[src/rtl/dpll_loop_ctrl.sv]
// Phase-detect and loop-control sequencer for the all-digital PLL.
// Measures the signed ref/DCO phase error and steps the DCO divider until lock.
module dpll_loop_ctrl #(
    parameter int ERR_W      = 16,
    parameter int MAX_WIN    = 255,
    parameter int LOCK_TOL   = 2,
    parameter int UNLOCK_TOL = 6,
    parameter int LOCK_CNT   = 8,
    parameter int PHASE_OFS  = 0
) (
    input  logic             clk,
    input  logic             reset_n,
    input  logic             enable,
    input  logic             ref_in,
    input  logic             dco_clk,
    output logic             add,
    output logic             plus,
    output logic             bothedge,
    output logic             locked,
    output logic [1:0]       state,
    output logic [ERR_W-1:0] phase_err
);
    localparam int CNT_W = $clog2(MAX_WIN + 1);
    localparam int LCK_W = $clog2(LOCK_CNT + 1);
    localparam logic signed [ERR_W-1:0] LOCK_TOL_S   = ERR_W'(LOCK_TOL);
    localparam logic signed [ERR_W-1:0] UNLOCK_TOL_S = ERR_W'(UNLOCK_TOL);

    typedef enum logic [1:0] {
        IDLE  = 2'd0,
        ALIGN = 2'd1,
        ACQ   = 2'd2,
        LOCK  = 2'd3
    } state_t;

    state_t state_q, state_d;

    logic ref_s1, ref_s2, ref_d;
    logic dco_s1, dco_s2, dco_d;
    logic ref_ev, dco_ev;

    always_ff @(posedge clk or negedge reset_n) begin
        if (!reset_n) begin
            ref_s1 <= 1'b0;
            ref_s2 <= 1'b0;
            ref_d  <= 1'b0;
            dco_s1 <= 1'b0;
            dco_s2 <= 1'b0;
            dco_d  <= 1'b0;
        end else begin
            ref_s1 <= ref_in;
            ref_s2 <= ref_s1;
            ref_d  <= ref_s2;
            dco_s1 <= dco_clk;
            dco_s2 <= dco_s1;
            dco_d  <= dco_s2;
        end
    end

    assign ref_ev = ref_s2 & ~ref_d;
    assign dco_ev = ~dco_s2 & dco_d;

    logic              active;
    logic              win_open_q, win_open_d;
    logic              lead_ref_q, lead_ref_d;
    logic [CNT_W-1:0]  cnt_q, cnt_d;
    logic              lag_ev, lead_ev;
    logic              meas_done, timeout;
    logic [ERR_W-1:0]  cnt_ext, raw;
    logic              done_q;
    logic [ERR_W-1:0]  err_q;

    assign active = enable && (state_q == ACQ || state_q == LOCK);

    // Raw magnitude counts the completion cycle too, so cnt_q + 1 is the distance
    // between events; timeout fires on the edge where that distance hits MAX_WIN.
    always_comb begin
        win_open_d = win_open_q;
        lead_ref_d = lead_ref_q;
        cnt_d      = cnt_q;
        meas_done  = 1'b0;
        timeout    = 1'b0;
        lag_ev     = lead_ref_q ? dco_ev : ref_ev;
        lead_ev    = lead_ref_q ? ref_ev : dco_ev;
        cnt_ext    = ERR_W'(cnt_q) + ERR_W'(1);
        raw        = '0;
        if (!active) begin
            win_open_d = 1'b0;
            lead_ref_d = 1'b0;
            cnt_d      = '0;
        end else if (!win_open_q) begin
            if (ref_ev && dco_ev) begin
                meas_done = 1'b1;
            end else if (ref_ev || dco_ev) begin
                win_open_d = 1'b1;
                lead_ref_d = ref_ev;
                cnt_d      = '0;
            end
        end else if (lag_ev) begin
            meas_done  = 1'b1;
            win_open_d = 1'b0;
            raw        = lead_ref_q ? cnt_ext : -cnt_ext;
        end else if (lead_ev) begin
            cnt_d = '0;
        end else if (cnt_q == CNT_W'(MAX_WIN - 1)) begin
            timeout    = 1'b1;
            win_open_d = 1'b0;
            cnt_d      = CNT_W'(MAX_WIN);
        end else begin
            cnt_d = cnt_q + CNT_W'(1);
        end
    end

    always_ff @(posedge clk or negedge reset_n) begin
        if (!reset_n) begin
            win_open_q <= 1'b0;
            lead_ref_q <= 1'b0;
            cnt_q      <= '0;
            done_q     <= 1'b0;
            err_q      <= '0;
        end else begin
            win_open_q <= win_open_d;
            lead_ref_q <= lead_ref_d;
            cnt_q      <= cnt_d;
            done_q     <= meas_done;
            if (meas_done)
                err_q <= raw - ERR_W'(PHASE_OFS);
        end
    end

    logic signed [ERR_W-1:0] err_s;
    logic                    in_tol, out_unlock;
    logic [LCK_W-1:0]        lock_q, lock_d;
    logic                    add_d, plus_d, both_d;

    assign err_s      = err_q;
    assign in_tol     = (err_s <= LOCK_TOL_S) && (err_s >= -LOCK_TOL_S);
    assign out_unlock = (err_s > UNLOCK_TOL_S) || (err_s < -UNLOCK_TOL_S);

    // Decisions act on the registered error, so pulses land one cycle after phase_err.
    always_comb begin
        state_d = state_q;
        lock_d  = lock_q;
        add_d   = 1'b0;
        plus_d  = 1'b0;
        both_d  = 1'b0;
        if (!enable) begin
            state_d = IDLE;
            lock_d  = '0;
        end else begin
            case (state_q)
                IDLE: state_d = ALIGN;
                ALIGN: begin
                    lock_d = '0;
                    if (ref_ev) begin
                        both_d  = 1'b1;
                        state_d = ACQ;
                    end
                end
                ACQ: begin
                    if (timeout) begin
                        state_d = ALIGN;
                        lock_d  = '0;
                    end else if (done_q) begin
                        if (in_tol) begin
                            if (lock_q >= LCK_W'(LOCK_CNT - 1)) begin
                                lock_d  = LCK_W'(LOCK_CNT);
                                state_d = LOCK;
                            end else begin
                                lock_d = lock_q + LCK_W'(1);
                            end
                        end else begin
                            lock_d = '0;
                            plus_d = ~err_s[ERR_W-1];
                            add_d  = err_s[ERR_W-1];
                        end
                    end
                end
                LOCK: begin
                    if (timeout) begin
                        state_d = ALIGN;
                    end else if (done_q && !in_tol) begin
                        if (out_unlock) begin
                            state_d = ALIGN;
                        end else begin
                            plus_d = ~err_s[ERR_W-1];
                            add_d  = err_s[ERR_W-1];
                        end
                    end
                end
                default: state_d = IDLE;
            endcase
        end
    end

    always_ff @(posedge clk or negedge reset_n) begin
        if (!reset_n) begin
            state_q  <= IDLE;
            lock_q   <= '0;
            add      <= 1'b0;
            plus     <= 1'b0;
            bothedge <= 1'b0;
            locked   <= 1'b0;
        end else begin
            state_q  <= state_d;
            lock_q   <= lock_d;
            add      <= add_d;
            plus     <= plus_d;
            bothedge <= both_d;
            locked   <= (state_d == LOCK);
        end
    end

    assign state     = state_q;
    assign phase_err = err_q;

endmodule
[config.mk]
export PLATFORM = ihp-sg13g2
export DESIGN_NAME = dpll_loop_ctrl
export DESIGN_NICKNAME = d
export VERILOG_FILES = /design/src/rtl/dpll_loop_ctrl.sv
export SDC_FILE = /design/constraint.sdc
export NUM_CORES = 1
export LEC_CHECK = 0
export BUFFER_PORTS_ARGS = -buffer_cell sg13g2_buf_2
export CAP_MARGIN = 10
export CORE_MARGIN = 20
export CORE_UTILIZATION = 62
export DETAILED_ROUTE_END_ITERATION = 8
export PLACE_DENSITY = 0.87
export SLEW_MARGIN = 25
export SYNTH_ARGS = -nofsm -noshare
export SYNTH_HDL_FRONTEND = slang
export SYNTH_SLANG_ARGS = --single-unit
[constraint.sdc]
create_clock -name clk -period 1.79 [get_ports clk]
set_input_delay 0.358 -clock clk [delete_from_list [all_inputs] [get_ports clk]]
set_output_delay 0.358 -clock clk [all_outputs]
set_load 0.02 [all_outputs]
# Yosys cells after proc, flatten, opt, wreduce, memory -nomap -nowiden
# Cells that the tools add are included.
[word_totals]
elab_cells = 124
reg_bits = 43
[op_classes]
eq_ne = 13
n_reduce_logical = 12
addsub = 4
magnitude_cmp = 5
bitwise_logic = 5
n_mux = 68
[op_table]
columns = ["operator", "count"]
rows = [
  ["$mux W16", 4],
  ["$mux W8", 7],
  ["$mux W1", 39],
  ["$mux W4", 5],
  ["$mux W2", 9],
  ["$ge A16 B2 Y1 const B", 1],
  ["$gt A16 B4 Y1 const B", 1],
  ["$le A16 B3 Y1 const B", 1],
  ["$lt A16 B4 Y1 const B", 1],
  ["$neg A9 Y16", 1],
  ["$add A8 B1 Y9 const B", 1],
  ["$add A8 B1 Y8 const B", 1],
  ["$eq A8 B8 Y1 const B", 1],
  ["$pmux W2 S4", 1],
  ["$pmux W4 S2", 1],
  ["$eq A2 B2 Y1 const B", 3],
  ["$ne A3 B1 Y1 const B", 2],
  ["$ne A3 B3 Y1 const B", 2],
  ["$reduce_and A3 Y1", 2],
  ["$add A4 B1 Y4 const B", 1],
  ["$ge A4 B3 Y1 const B", 1],
  ["$logic_and A1 B1 Y1", 4],
  ["$ne A2 B2 Y1 const B", 2],
  ["$ne A4 B4 Y1 const B", 1],
  ["9 further kinds", 15],
]

# Depth between registers and ports, before layout
# Gate-level depths: netlist (run 1).
[logic_depth]
word_depth = 11
depth_mapped = 8
ltp_nobuf = 6

# Worst setup path before layout (run 1)
# Ideal clock, no wire load.
[synth_timing]
kind = "reg-to-reg"
startpoint = "reg err_q[5], in the netlist phase_err[5]"
endpoint = "reg lock_q[0]"
path_stages_with_launch = 7
setup_slack_ns = 0.638
n_path_buf = 0
synth_period_minus_slack_ns = 1.152
t_arrival_ns = 1.025
setup_ns = 0.127
path_cell_list = "dfrbpq_1 -> nand4_1 -> nor3_2 -> mux2_1 -> nand4_1 -> nand2b_1 -> o21ai_1"
[synth_between]
elab_chain_cells = 7
[synth_lines]
columns = ["element", "line_no", "source"]
rows = [
  ["from (decl)", "70", "logic [ERR_W-1:0] err_q;"],
  ["from (signal assigned)", "126", "err_q <= raw - ERR_W'(PHASE_OFS);"],
  ["$le A16 B3 Y1 or $ge A16 B2 Y1 (tied branches)", "136", "assign in_tol = (err_s <= LOCK_TOL_S) && (err_s >= -LOCK_TOL_S);"],
  ["$logic_and A1 B1 Y1 (*)", "136", ""],
  ["$mux W4 (*)", "164", "if (in_tol) begin"],
  ["$mux W4 (*)", "163", "end else if (done_q) begin"],
  ["$mux W4 (*)", "160", "if (timeout) begin"],
  ["$pmux W4 S2 (*)", "150", "case (state_q)"],
  ["$mux W4 (*)", "146", "if (!enable) begin"],
  ["to (signal assigned)", "205", "lock_q <= lock_d;"],
  ["to (decl)", "132", "logic [LCK_W-1:0] lock_q, lock_d;"],
]
# Mark *: on every way between the ends. The rest lies on a longest branch, timed or not. The select of a mux whose other input is x is not followed.
# A chain may end at the register's enable or synchronous reset.

# Worst setup path after layout (run 1)
[layout_timing]
startpoint = "reg err_q[4], in the netlist phase_err[4]"
endpoint = "reg lock_q[0]"
# Same word-level chain as after synthesis.

==> results.py, run 1 <==
metrics = {
    "outcome": {
        "status": "complete, no violations",
    },
    "finish": {
        "areaGrowthSynthToFinish_pct": 10.0,
        "drive_gt1_frac": 0.176,
        "multi_input_area_um2": 1550,
        "final_nets": 266,
        "nFillCells": 247,
        "antenna_cells": 0,
        "stdcell_count": 262,
        "seqCellArea_um2": 1810,
    },
    "hold_path": {
        "min_from": "ref_s1$_DFF_PN0_",
        "min_delay_path_depth": 0,
        "hold_class": "flop to flop",
    },
    "setup_path": {
        "cp.required_ns": 1.88,
        "cp_max_fo": 4,
        "cp.buffers_inverters": 0,
        "path_common_cell": "nand4_1",
        "crit_type": "flop to flop",
        "startpoint": "phase_err[4]$_DFFE_PN0P_",
        "crit_family": "simple AND/OR/NAND/NOR gates",
        "slowest_stage": "dfrbpq_1",
        "cp-start-kind": "flop",
        "crit_path_max_incr_delay_ns": 0.23,
        "cp-end-kind": "flop",
        "regToRegStartpoint": "phase_err[4]$_DFFE_PN0P_",
        "crit_cells": 6,
        "r2r_cells": 6,
        "arrival_ns": 1.42,
        "path_cells": "nand4_1 -> nor3_2 -> mux2_1 -> nand4_1 -> nand2b_1 -> o21ai_1",
    },
    "synth": {
        "syn_avg_cell_area_um2": 16.1,
        "synth_common_cells": "dfrbpq_1 (37), o21ai_1 (24), inv_1 (18), nand2_1 (18), a21oi_1 (17)",
        "yosys.area.top_type": "dfrbpq_1",
        "yosys-top-cells-area": "dfrbpq_1 (50%), o21ai_1 (6.1%), a21oi_1 (4.3%)",
        "yosysMostFrequentCell": "dfrbpq_1",
        "syn-cell-area_um2": 3590,
        "synth_cells": 223,
        "ys_types": 33,
        "syn_nets": 228,
        "yosysTopAreaCellShare": 0.504,
        "seq_area_frac_synth": 0.504,
        "yosys_warnings": 1,
        "synth_flop_cell": "dfrbpq_1",
        "synth_seq_cells": 37,
    },
    "clocking": {
        "cts-resized-gates": 0,
        "htreeDepth": 3,
        "cts_buffer_depth": 2,
        "postCtsSetupRepairBufs": 0,
        "cts_tree": "done",
        "hold_buffers": 0,
        "insertion_delay_ns": 0.22,
        "cts-buffers-inserted": 9,
        "cts_root_buf": "buf_4",
        "cts_sinks": 37,
        "clk_pin_slew_ns": 0.04,
    },
    "power": {
        "p_switching_mw": 0.235,
        "intPower_mw": 1.35,
        "seqPwrFrac": 0.720,
        "peakVddDrop_v": 0.00254,
        "switching_share": 0.148,
        "power.share.combinational": 0.050,
        "power_density_nw_per_um2": 400,
        "p_leak_nw": 115,
        "clkPwrFrac": 0.231,
    },
    "placed_design": {
        "dp_cells": 250,
        "dp_hpwl_um": 4460,
        "gp_congestion": 0.556,
        "io_buffers": 26,
    },
    "drt": {
        "drt_iter0_drc": 137,
        "wl_metal2_um": 2930,
        "avgRoutedWirePerCell_um": 22.0,
        "wl_um": 5770,
        "route.detailed.drc": 0,
        "first_pass_iters": 4,
        "ant_nets": 0,
        "wl_metal4_um": 179,
        "routed-wl-metal3_um": 2660,
        "via_count": 1651,
        "routed_via_density": 6.30,
    },
    "floorplan": {
        "start_util": 0.660,
        "die_w_um": 116,
        "die_h_um": 116,
        "core-area_um2": 5450,
        "die-area_um2": 13500,
        "taps": 0,
        "fp-row-count": 19,
        "ios": 27,
    },
    "grt": {
        "grt_pass1_wl_um": 9620,
        "grt_start_max_net_pins": 9,
        "grt_antenna_before_repair": 0,
        "grt.overflow.total": 0,
        "grt_usage": 0.0631,
        "grt_pass1_vias": 1647,
    },
    "timing": {
        "setup_violations": 0,
        "rsz0062_at_grt": "no",
        "slew_violations": 0,
        "period_share": 0.744,
        "clock_skew_ns": 0.00621,
        "worst_pin_slew_ns": 0.357,
        "min_period_ns": 1.33,
        "drv_fanout": 0,
        "hold_viol_final": 0,
        "tns_ns": 0,
        "relSlewSlack": 0.858,
        "fmax_mhz": 751,
    },
    "job": {
        "drv_cap": 0,
    },
}
[logic make-up (layout without fill, tap and decap cells)]
family          count (synthesis)  after routing  synth area share
simple gates                   84             84             0.223
compound gates                 60             60             0.165
flops                          37             37             0.504
buf+inv                        32             71            0.0641
xor+xnor                        7              7            0.0283
mux                             3              3            0.0151
[cell usage in the layout (no fill, tap or decap), types with 3 or more instances in the layout]
cell / count
dfrbpq_1: 37
buf_2: 27
o21ai_1: 24
inv_1: 21
nand2_1: 18
a21oi_1: 17
nor2_1: 15
buf_1: 14
nand3_1: 12
a22oi_1: 12
buf_4: 9
nand2b_1: 6
nor3_1: 5
a21o_1: 5
xnor2_1: 5
and3_1: 4
nor2b_1: 4
nand4_1: 3
mux2_1: 3
or2_1: 3
[sequential cells by signal (all words and copies together), names as in the netlist, 2 cells and up]
| signal | flops |
|---|---|
| state | 2 |
| lock_q | 4 |
| phase_err | 10 |
| cnt_q | 8 |
[worst paths after layout]
path	endpoint	slack, ns
max	lock_q[0]$_DFFE_PN0P_	0.46
min in group asynchronous	dco_s2$_DFF_PN0_	0.38
min reg2reg	ref_s2$_DFF_PN0_	0.20
min	ref_s2$_DFF_PN0_	0.20
max reg2reg	lock_q[0]$_DFFE_PN0P_	0.46
max in group asynchronous	phase_err[0]$_DFFE_PN0P_	0.96
[per-layer routing]
metal	global-route usage	part of all wire
Metal4	0	0.031
Metal3	0.0987	0.46
Metal5	0	0.00087
Metal2	0.161	0.51
[area by class of cell]
| type | instances | share of cell area |
|---|---|---|
| sequential | 37 | 0.458 |
| inverter | 18 | 0.0248 |
| timing repair buffer | 41 | 0.0876 |
| multi-input combinational | 154 | 0.392 |
| clock inverter | 3 | 0.00413 |
| clock buffer | 9 | 0.0330 |
[power by group through the flow]
stage	registers, mW	logic, mW	clock network [mW]
CTS	1.14	0.0784	0.376
global route	1.14	0.0860	0.405
global placement	1.15	0.0770	0
detailed placement	1.15	0.0780	0
finish	1.14	0.0784	0.366
floorplan	1.15	0.0414	0
[worst register-to-register path, stage delays in order (launching register included)]
cell and delay, ns:
dfrbpq_1 0.23, nand4_1 0.22, nor3_2 0.16, mux2_1 0.16
nand4_1 0.23, nand2b_1 0.14, o21ai_1 0.07
[stage by stage]
stage	total power, mW	instance area (µm²)	utilization	hold slack, ns	setup WS, ns
2_1_floorplan	1.20	3590	-	0.184	0.638
6_report	1.58	3960	0.726	0.197	0.458
3_5_place_dp	1.23	3810	0.699	0.188	0.439
5_1_grt	1.63	3960	0.726	0.198	0.316
3_3_place_gp	1.23	3810	0.699	0.185	0.468
4_1_cts	1.59	3960	0.726	0.198	0.459
Power figures use the tool's default switching activity.
==> run 2, diff against run 1 <==
ABC_AREA = 1   (was unset)
CORE_ASPECT_RATIO = 0.6   (was unset)
CORE_UTILIZATION = 52   (was 62)
PLACE_DENSITY = 0.78   (was 0.87)
clock period = 1.1 ns   (was 1.79 ns; I/O delays follow)
==> run 2 against run 1 <==
The flow now finishes with violations (negative setup slack). Cell area rose by 11%. Critical path depth rose by 5. Utilization fell by 4.2 points. Maximum frequency rose by 18%. Synthesized cell count rose by 6.7%. Non-clock buffer count rose by 38. Critical path type unchanged.
==> results.py, run 2 <==
metrics = {
    "outcome": {
        "status": "finished, violations left",
        "violations": "negative setup slack",
    },
    "timing": {
        "fmax_mhz": 888,
        "finalWorstSetupSlack_ns": -0.0261,
        "hold_viol_final": 0,
        "rsz0062_at_grt": "yes",
        "period_share": 1.02,
        "min_period_ns": 1.13,
        "slew_violations": 0,
        "whs_ns": 0.0811,
        "setup_violations": 5,
        "drv_fanout": 0,
        "relSlewSlack": 0.911,
        "clock_skew_ns": 0.00745,
        "worst_pin_slew_ns": 0.223,
        "tns_ns": -0.0615,
    },
    "clocking": {
        "cts_root_buf": "buf_4",
        "insertion_delay_ns": 0.23,
        "cts-buffers-inserted": 9,
        "cts_sinks": 37,
        "cts_tree": "done",
        "clk_pin_slew_ns": 0.04,
        "htreeDepth": 3,
        "cts_buffer_depth": 2,
        "hold_buffers": 0,
    },
    "placed_design": {
        "placed_cell_area_um2": 3920,
        "dp_cells": 286,
        "pre_cts_ws_ns": -0.0610,
        "io_buffers": 26,
        "dp_hpwl_um": 4970,
        "gp_congestion": 0.508,
    },
    "floorplan": {
        "fp-row-count": 16,
        "taps": 0,
        "die-area_um2": 15100,
        "core-area_um2": 6390,
        "die_h_um": 104,
        "ios": 27,
        "start_util": 0.548,
        "die_w_um": 146,
    },
    "synth": {
        "ys_types": 26,
        "seq_area_frac_synth": 0.518,
        "syn_avg_cell_area_um2": 14.7,
        "yosysTopAreaCellShare": 0.518,
        "synth_seq_cells": 37,
        "yosys.area.top_type": "dfrbpq_1",
        "syn-cell-area_um2": 3500,
        "synth_comb_area_leader": "simple AND/OR/NAND/NOR gates",
        "synth_cells": 238,
        "synth_mux_area_frac": 0,
        "synth_flop_cell": "dfrbpq_1",
        "synth-simple-area-share": 0.283,
        "synth_compound_area_frac": 0.103,
        "yosys_warnings": 1,
        "syn_nets": 243,
        "yosysMostFrequentCell": "nand2_1",
        "yosys-top-cells-area": "dfrbpq_1 (52%), nand2_1 (9.7%), o21ai_1 (7.5%)",
        "synth_xor_area_frac": 0.0249,
        "synth_common_cells": "nand2_1 (47), dfrbpq_1 (37), o21ai_1 (29), inv_1 (24), nor2_1 (18)",
    },
    "power": {
        "p_leak_nw": 147,
        "p_switching_mw": 0.424,
        "intPower_mw": 2.19,
        "peakVddDrop_v": 0.00755,
        "switching_share": 0.162,
        "clkPwrFrac": 0.236,
        "seqPwrFrac": 0.704,
        "power_mw": 2.61,
        "power_density_nw_per_um2": 597,
        "power.share.combinational": 0.060,
    },
    "grt": {
        "grt_start_max_net_pins": 9,
        "grt.overflow.total": 0,
        "grt_usage": 0.0614,
        "grt_pass1_wl_um": 10600,
        "grt_antenna_before_repair": 0,
        "grt_pass1_vias": 1815,
    },
    "drt": {
        "routed_via_density": 5.63,
        "avgRoutedWirePerCell_um": 21.3,
        "ant_nets": 0,
        "route.detailed.drc": 0,
        "first_pass_iters": 4,
        "via_count": 1807,
        "drt_iter0_drc": 120,
        "wl_um": 6830,
    },
    "setup_path": {
        "regToRegStartpoint": "cnt_q[7]$_DFFE_PN0P_",
        "r2r_end": "lock_q[1]$_DFFE_PN0P_",
        "arrival_ns": 1.24,
        "crit_type": "flop to flop",
        "r2r_cells": 11,
        "cp-start-kind": "flop",
        "cp-end-kind": "flop",
        "cp_max_fo": 4,
        "cp.required_ns": 1.21,
        "rrSetupSlack_ns": -0.03,
        "startpoint": "cnt_q[7]$_DFFE_PN0P_",
    },
    "finish": {
        "final_cell_mix": "buf_1 (45), nand2_1 (35), buf_2 (32), o21ai_1 (29), dfrbpq_1 (29)",
        "fin_util": 0.685,
        "stdcell_count": 321,
        "areaGrowthSynthToFinish_pct": 24.9,
        "final_area_um2": 4370,
        "drive_gt1_frac": 0.308,
        "antenna_cells": 0,
        "largest_reg_flops": 10,
        "final_nets": 325,
        "final_common_cell": "buf_1",
    },
    "hold_path": {
        "min_delay_path_depth": 1,
        "whs_endpoint": "dco_s1$_DFF_PN0_",
        "hold_class": "input pin to flop",
        "min_from": "dco_clk",
    },
    "job": {
        "drv_cap": 0,
    },
}
-- run 2: cell types whose count changed in the layout (fill, tap and decap cells not counted), sizes merged, moves of 5 or more --
cell,previous run,this run
nor2,15,21
a21oi,19,9
nand2b,7,1
inv,21,34
a21o,5,0
buf,50,88
o21ai,24,29
a22oi,12,1
nand2,18,52
-- run 2: cells by family (layout without fill, tap and decap cells) --
| family | count (synthesis) | count (layout) |
|---|---|---|
| buffers and inverters | 39 | 122 |
| and+or+nand+nor | 117 | 117 |
| AOI/OAI and AO/OA | 39 | 39 |
| DFF | 37 | 37 |
| xor gates and xnor gates | 6 | 6 |
-- run 2: metal layers --
metal | GRT usage | routed length [µm] | vias to the layer above
Metal3 | 0.110 | 3380 | 33
Metal4 | 0 | 162 | 0
Metal2 | 0.140 | 3280 | 820
Metal1 | - | - | 954
Metal5 | 0 | 0 | -
-- run 2: layout make-up --
type,count,area (µm²)
inverters,31,194
clock inverters,3,16.3
flip-flops and latches,37,1830
multi-input cells,162,1550
clock buffers,9,131
repair buffers,79,655
fillers,320,2010
-- run 2: worst max path at each step --
stage	end	slack, ns	cells past startpoint
floorplan	lock_q[0]$_DFFE_PN0P_	0.03	7
global placement	cnt_q[2]$_DFFE_PN0P_	-0.007	10
detailed placement	locked$_DFF_PN0_	-0.06	7
CTS	cnt_q[3]$_DFFE_PN0P_	0.00006	9
global route	cnt_q[1]$_DFFE_PN0P_	-0.09	10
finish	lock_q[1]$_DFFE_PN0P_	-0.03	11
-- run 2: critical path: stages, from the launching register on --
cell	delay, ns
dfrbpq_2	0.21
nand2_1	0.08
nor2_2	0.08
nand2_2	0.07
nor2_2	0.08
nand2_2	0.08
nand3_1	0.06
buf_4	0.10
nor2b_2	0.03
nor2b_2	0.10
nand2_1	0.08
nand2_1	0.03
-- run 2: timing repair --
action	in CTS	in global routing
setup buffers	2	21
pin swaps	1	18
endpoints found under the setup margin	9	22
gates resized for setup	2	37
-- run 2: power groups by stage --
stage	logic [mW]	clock network, mW	registers [mW]
finish	0.157	0.616	1.84
global route	0.173	0.679	1.84
CTS	0.145	0.632	1.83
detailed placement	0.143	0	1.85
global placement	0.141	0	1.85
floorplan	0.0575	0	1.87
==> run 3, diff against run 2 <==
--- a/config.mk
+++ b/config.mk
@@ -10,5 +10,5 @@
 export CAP_MARGIN = 10
 export CORE_ASPECT_RATIO = 0.6
-export CORE_MARGIN = 20
+export CORE_MARGIN = 30
 export CORE_UTILIZATION = 52
 export DETAILED_ROUTE_END_ITERATION = 8
==> constraint.sdc (replaced) <==
create_clock -name clk -period 1.1 [get_ports clk]
set_input_delay 0.055 -clock clk [delete_from_list [all_inputs] [get_ports clk]]
set_output_delay 0.055 -clock clk [all_outputs]
set_load 0.02 [all_outputs]
==> run 3 against run 2 <==
The run now ends clean. First-iteration DRC count down 16%. Total power down 0.11%. Combinational power about the same.
==> results.py, run 3 (synthesis gave the netlist of run 2 again) <==
metrics = {
    "setup_path": {
        "cp-start-kind": "flop",
        "crit_type": "flop to flop",
        "cp.required_ns": 1.19,
        "path_cells": "inv_4 -> nand3_1 -> nand2_2 -> inv_2 -> nand2_2 -> nand3_1 -> buf_8 -> buf_8 -> o21ai_1",
        "cp.buffers_inverters": 4,
        "cp-end-kind": "flop",
        "crit_family": "simple AND/OR/NAND/NOR gates",
        "slowest_stage": "dfrbpq_2",
        "arrival_ns": 1.19,
        "crit_path_max_incr_delay_ns": 0.21,
        "cp_max_fo": 6,
    },
    "grt": {
        "grt.overflow.total": 0,
        "grt_usage": 0.0455,
        "grt_antenna_before_repair": 0,
        "grt_pass1_wl_um": 10700,
        "grt_start_max_net_pins": 9,
        "grt_pass1_vias": 1795,
    },
    "floorplan": {
        "die_w_um": 166,
        "taps": 0,
        "die_h_um": 124,
        "fp-row-count": 16,
        "start_util": 0.548,
        "core-area_um2": 6390,
        "die-area_um2": 20500,
        "ios": 27,
    },
    "drt": {
        "route.detailed.drc": 0,
        "routed_via_density": 5.72,
        "ant_nets": 0,
        "first_pass_iters": 4,
        "wl_um": 7090,
        "via_count": 1808,
        "drt_iter0_drc": 101,
        "avgRoutedWirePerCell_um": 22.4,
    },
    "finish": {
        "drive_gt1_frac": 0.297,
        "antenna_cells": 0,
        "largest_reg_flops": 10,
        "final_cell_mix": "nand2_1 (37), buf_1 (36), buf_2 (34), dfrbpq_1 (31), o21ai_1 (29)",
        "final_common_cell": "nand2_1",
        "fin_util": 0.681,
        "final_nets": 320,
        "nFillCells": 324,
        "areaGrowthSynthToFinish_pct": 24.3,
    },
    "placed_design": {
        "gp_congestion": 0.527,
        "io_buffers": 26,
        "dp_hpwl_um": 5300,
    },
    "clocking": {
        "cts_tree": "done",
        "cts-buffers-inserted": 9,
        "cts_sinks": 37,
        "htreeDepth": 3,
        "cts_buffer_depth": 2,
        "insertion_delay_ns": 0.23,
        "clk_pin_slew_ns": 0.05,
        "cts_root_buf": "buf_4",
    },
    "timing": {
        "slew_violations": 0,
        "rsz0062_at_grt": "yes",
        "min_period_ns": 1.10,
        "clock_skew_ns": 0.0108,
        "worst_pin_slew_ns": 0.227,
        "tns_ns": 0,
        "fmax_mhz": 911,
        "relSlewSlack": 0.910,
        "drv_fanout": 0,
        "setup_violations": 0,
        "period_share": 0.998,
        "hold_viol_final": 0,
    },
    "outcome": {
        "status": "complete, no violations",
    },
    "power": {
        "peakVddDrop_v": 0.00807,
        "power_density_nw_per_um2": 600,
        "p_leak_nw": 151,
    },
    "hold_path": {
        "hold_class": "input pin to asynchronous set/reset pin",
    },
    "job": {
        "drv_cap": 0,
    },
}
## run 3: cell count changes in the layout (fill, tap and decap cells not counted), moves of 2 or more
cell | before | now
nor2_1 | 13 | 15
nor2_2 | 8 | 6
nand2_2 | 17 | 15
buf_1 | 45 | 36
nand2_1 | 35 | 37
dlygate4sd3_1 | 0 | 2
buf_2 | 32 | 34
dfrbpq_2 | 8 | 6
dfrbpq_1 | 29 | 31
## run 3: final timing paths
check | from | cells after the start | slack, ns | endpoint
max | lead_ref_q$_DFFE_PN0P_ | 9 | 0.003 | cnt_q[7]$_DFFE_PN0P_
min | reset_n | 1 | 0.02 | cnt_q[6]$_DFFE_PN0P_
max reg2reg | lead_ref_q$_DFFE_PN0P_ | 9 | 0.003 | cnt_q[7]$_DFFE_PN0P_
min reg2reg | ref_s1$_DFF_PN0_ | 0 | 0.19 | ref_s2$_DFF_PN0_
max in group asynchronous | reset_n | 3 | 0.69 | phase_err[8]$_DFFE_PN0P_
min in group clk | enable | 3 | 0.06 | bothedge$_DFF_PN0_
## run 3: layer usage
metal   wire, µm  global-route usage  up-vias  share of wire
Metal5         0                   0        -              0
Metal4       292                   0        0          0.041
Metal3      3550              0.0862       56           0.50
Metal1         -                   -      949              -
Metal2      3260              0.0967      803           0.46
## run 3: final cells by class
cell class	count	area, µm²	area share
Inverter	31	198	0.0455
Timing Repair Buffer	74	650	0.149
Clock buffer	9	131	0.0300
Multi-Input combinational cell	162	1530	0.352
Sequential cell	37	1820	0.419
Clock inverter	3	16.3	0.00375
## run 3: repair_timing
action | 4_1_cts | 5_1_grt
pin swaps | 1 | 10
hold buffers | 2 | 0
gates cloned | 0 | 0
hold endpoints to repair | 2 | 0
setup buffers | 1 | 13
setup endpoints to repair | 5 | 24
resized for setup | 1 | 36
## run 3: per-stage QoR
stage | instances | hold WS (ns) | power [mW] | instance area, µm² | worst slack, ns
after floorplan | 238 | 0.0872 | 1.92 | 3500 | 0.0296
after global placement | 288 | 0.147 | 1.99 | 3930 | 0.00979
after detailed placement | 288 | 0.146 | 2.00 | 3930 | -0.0242
after global routing | 316 | 0.0122 | 2.68 | 4350 | -0.0812
after CTS | 303 | 0.0169 | 2.61 | 4120 | 0.0113
final | 316 | 0.0246 | 2.61 | 4350 | 0.00267
## run 3: report_power, final
part / internal [mW] / total (mW) / switching [mW]
registers: 1.82 / 1.84 / 0.0168
clock network: 0.307 / 0.611 / 0.304
logic: 0.0608 / 0.158 / 0.0974
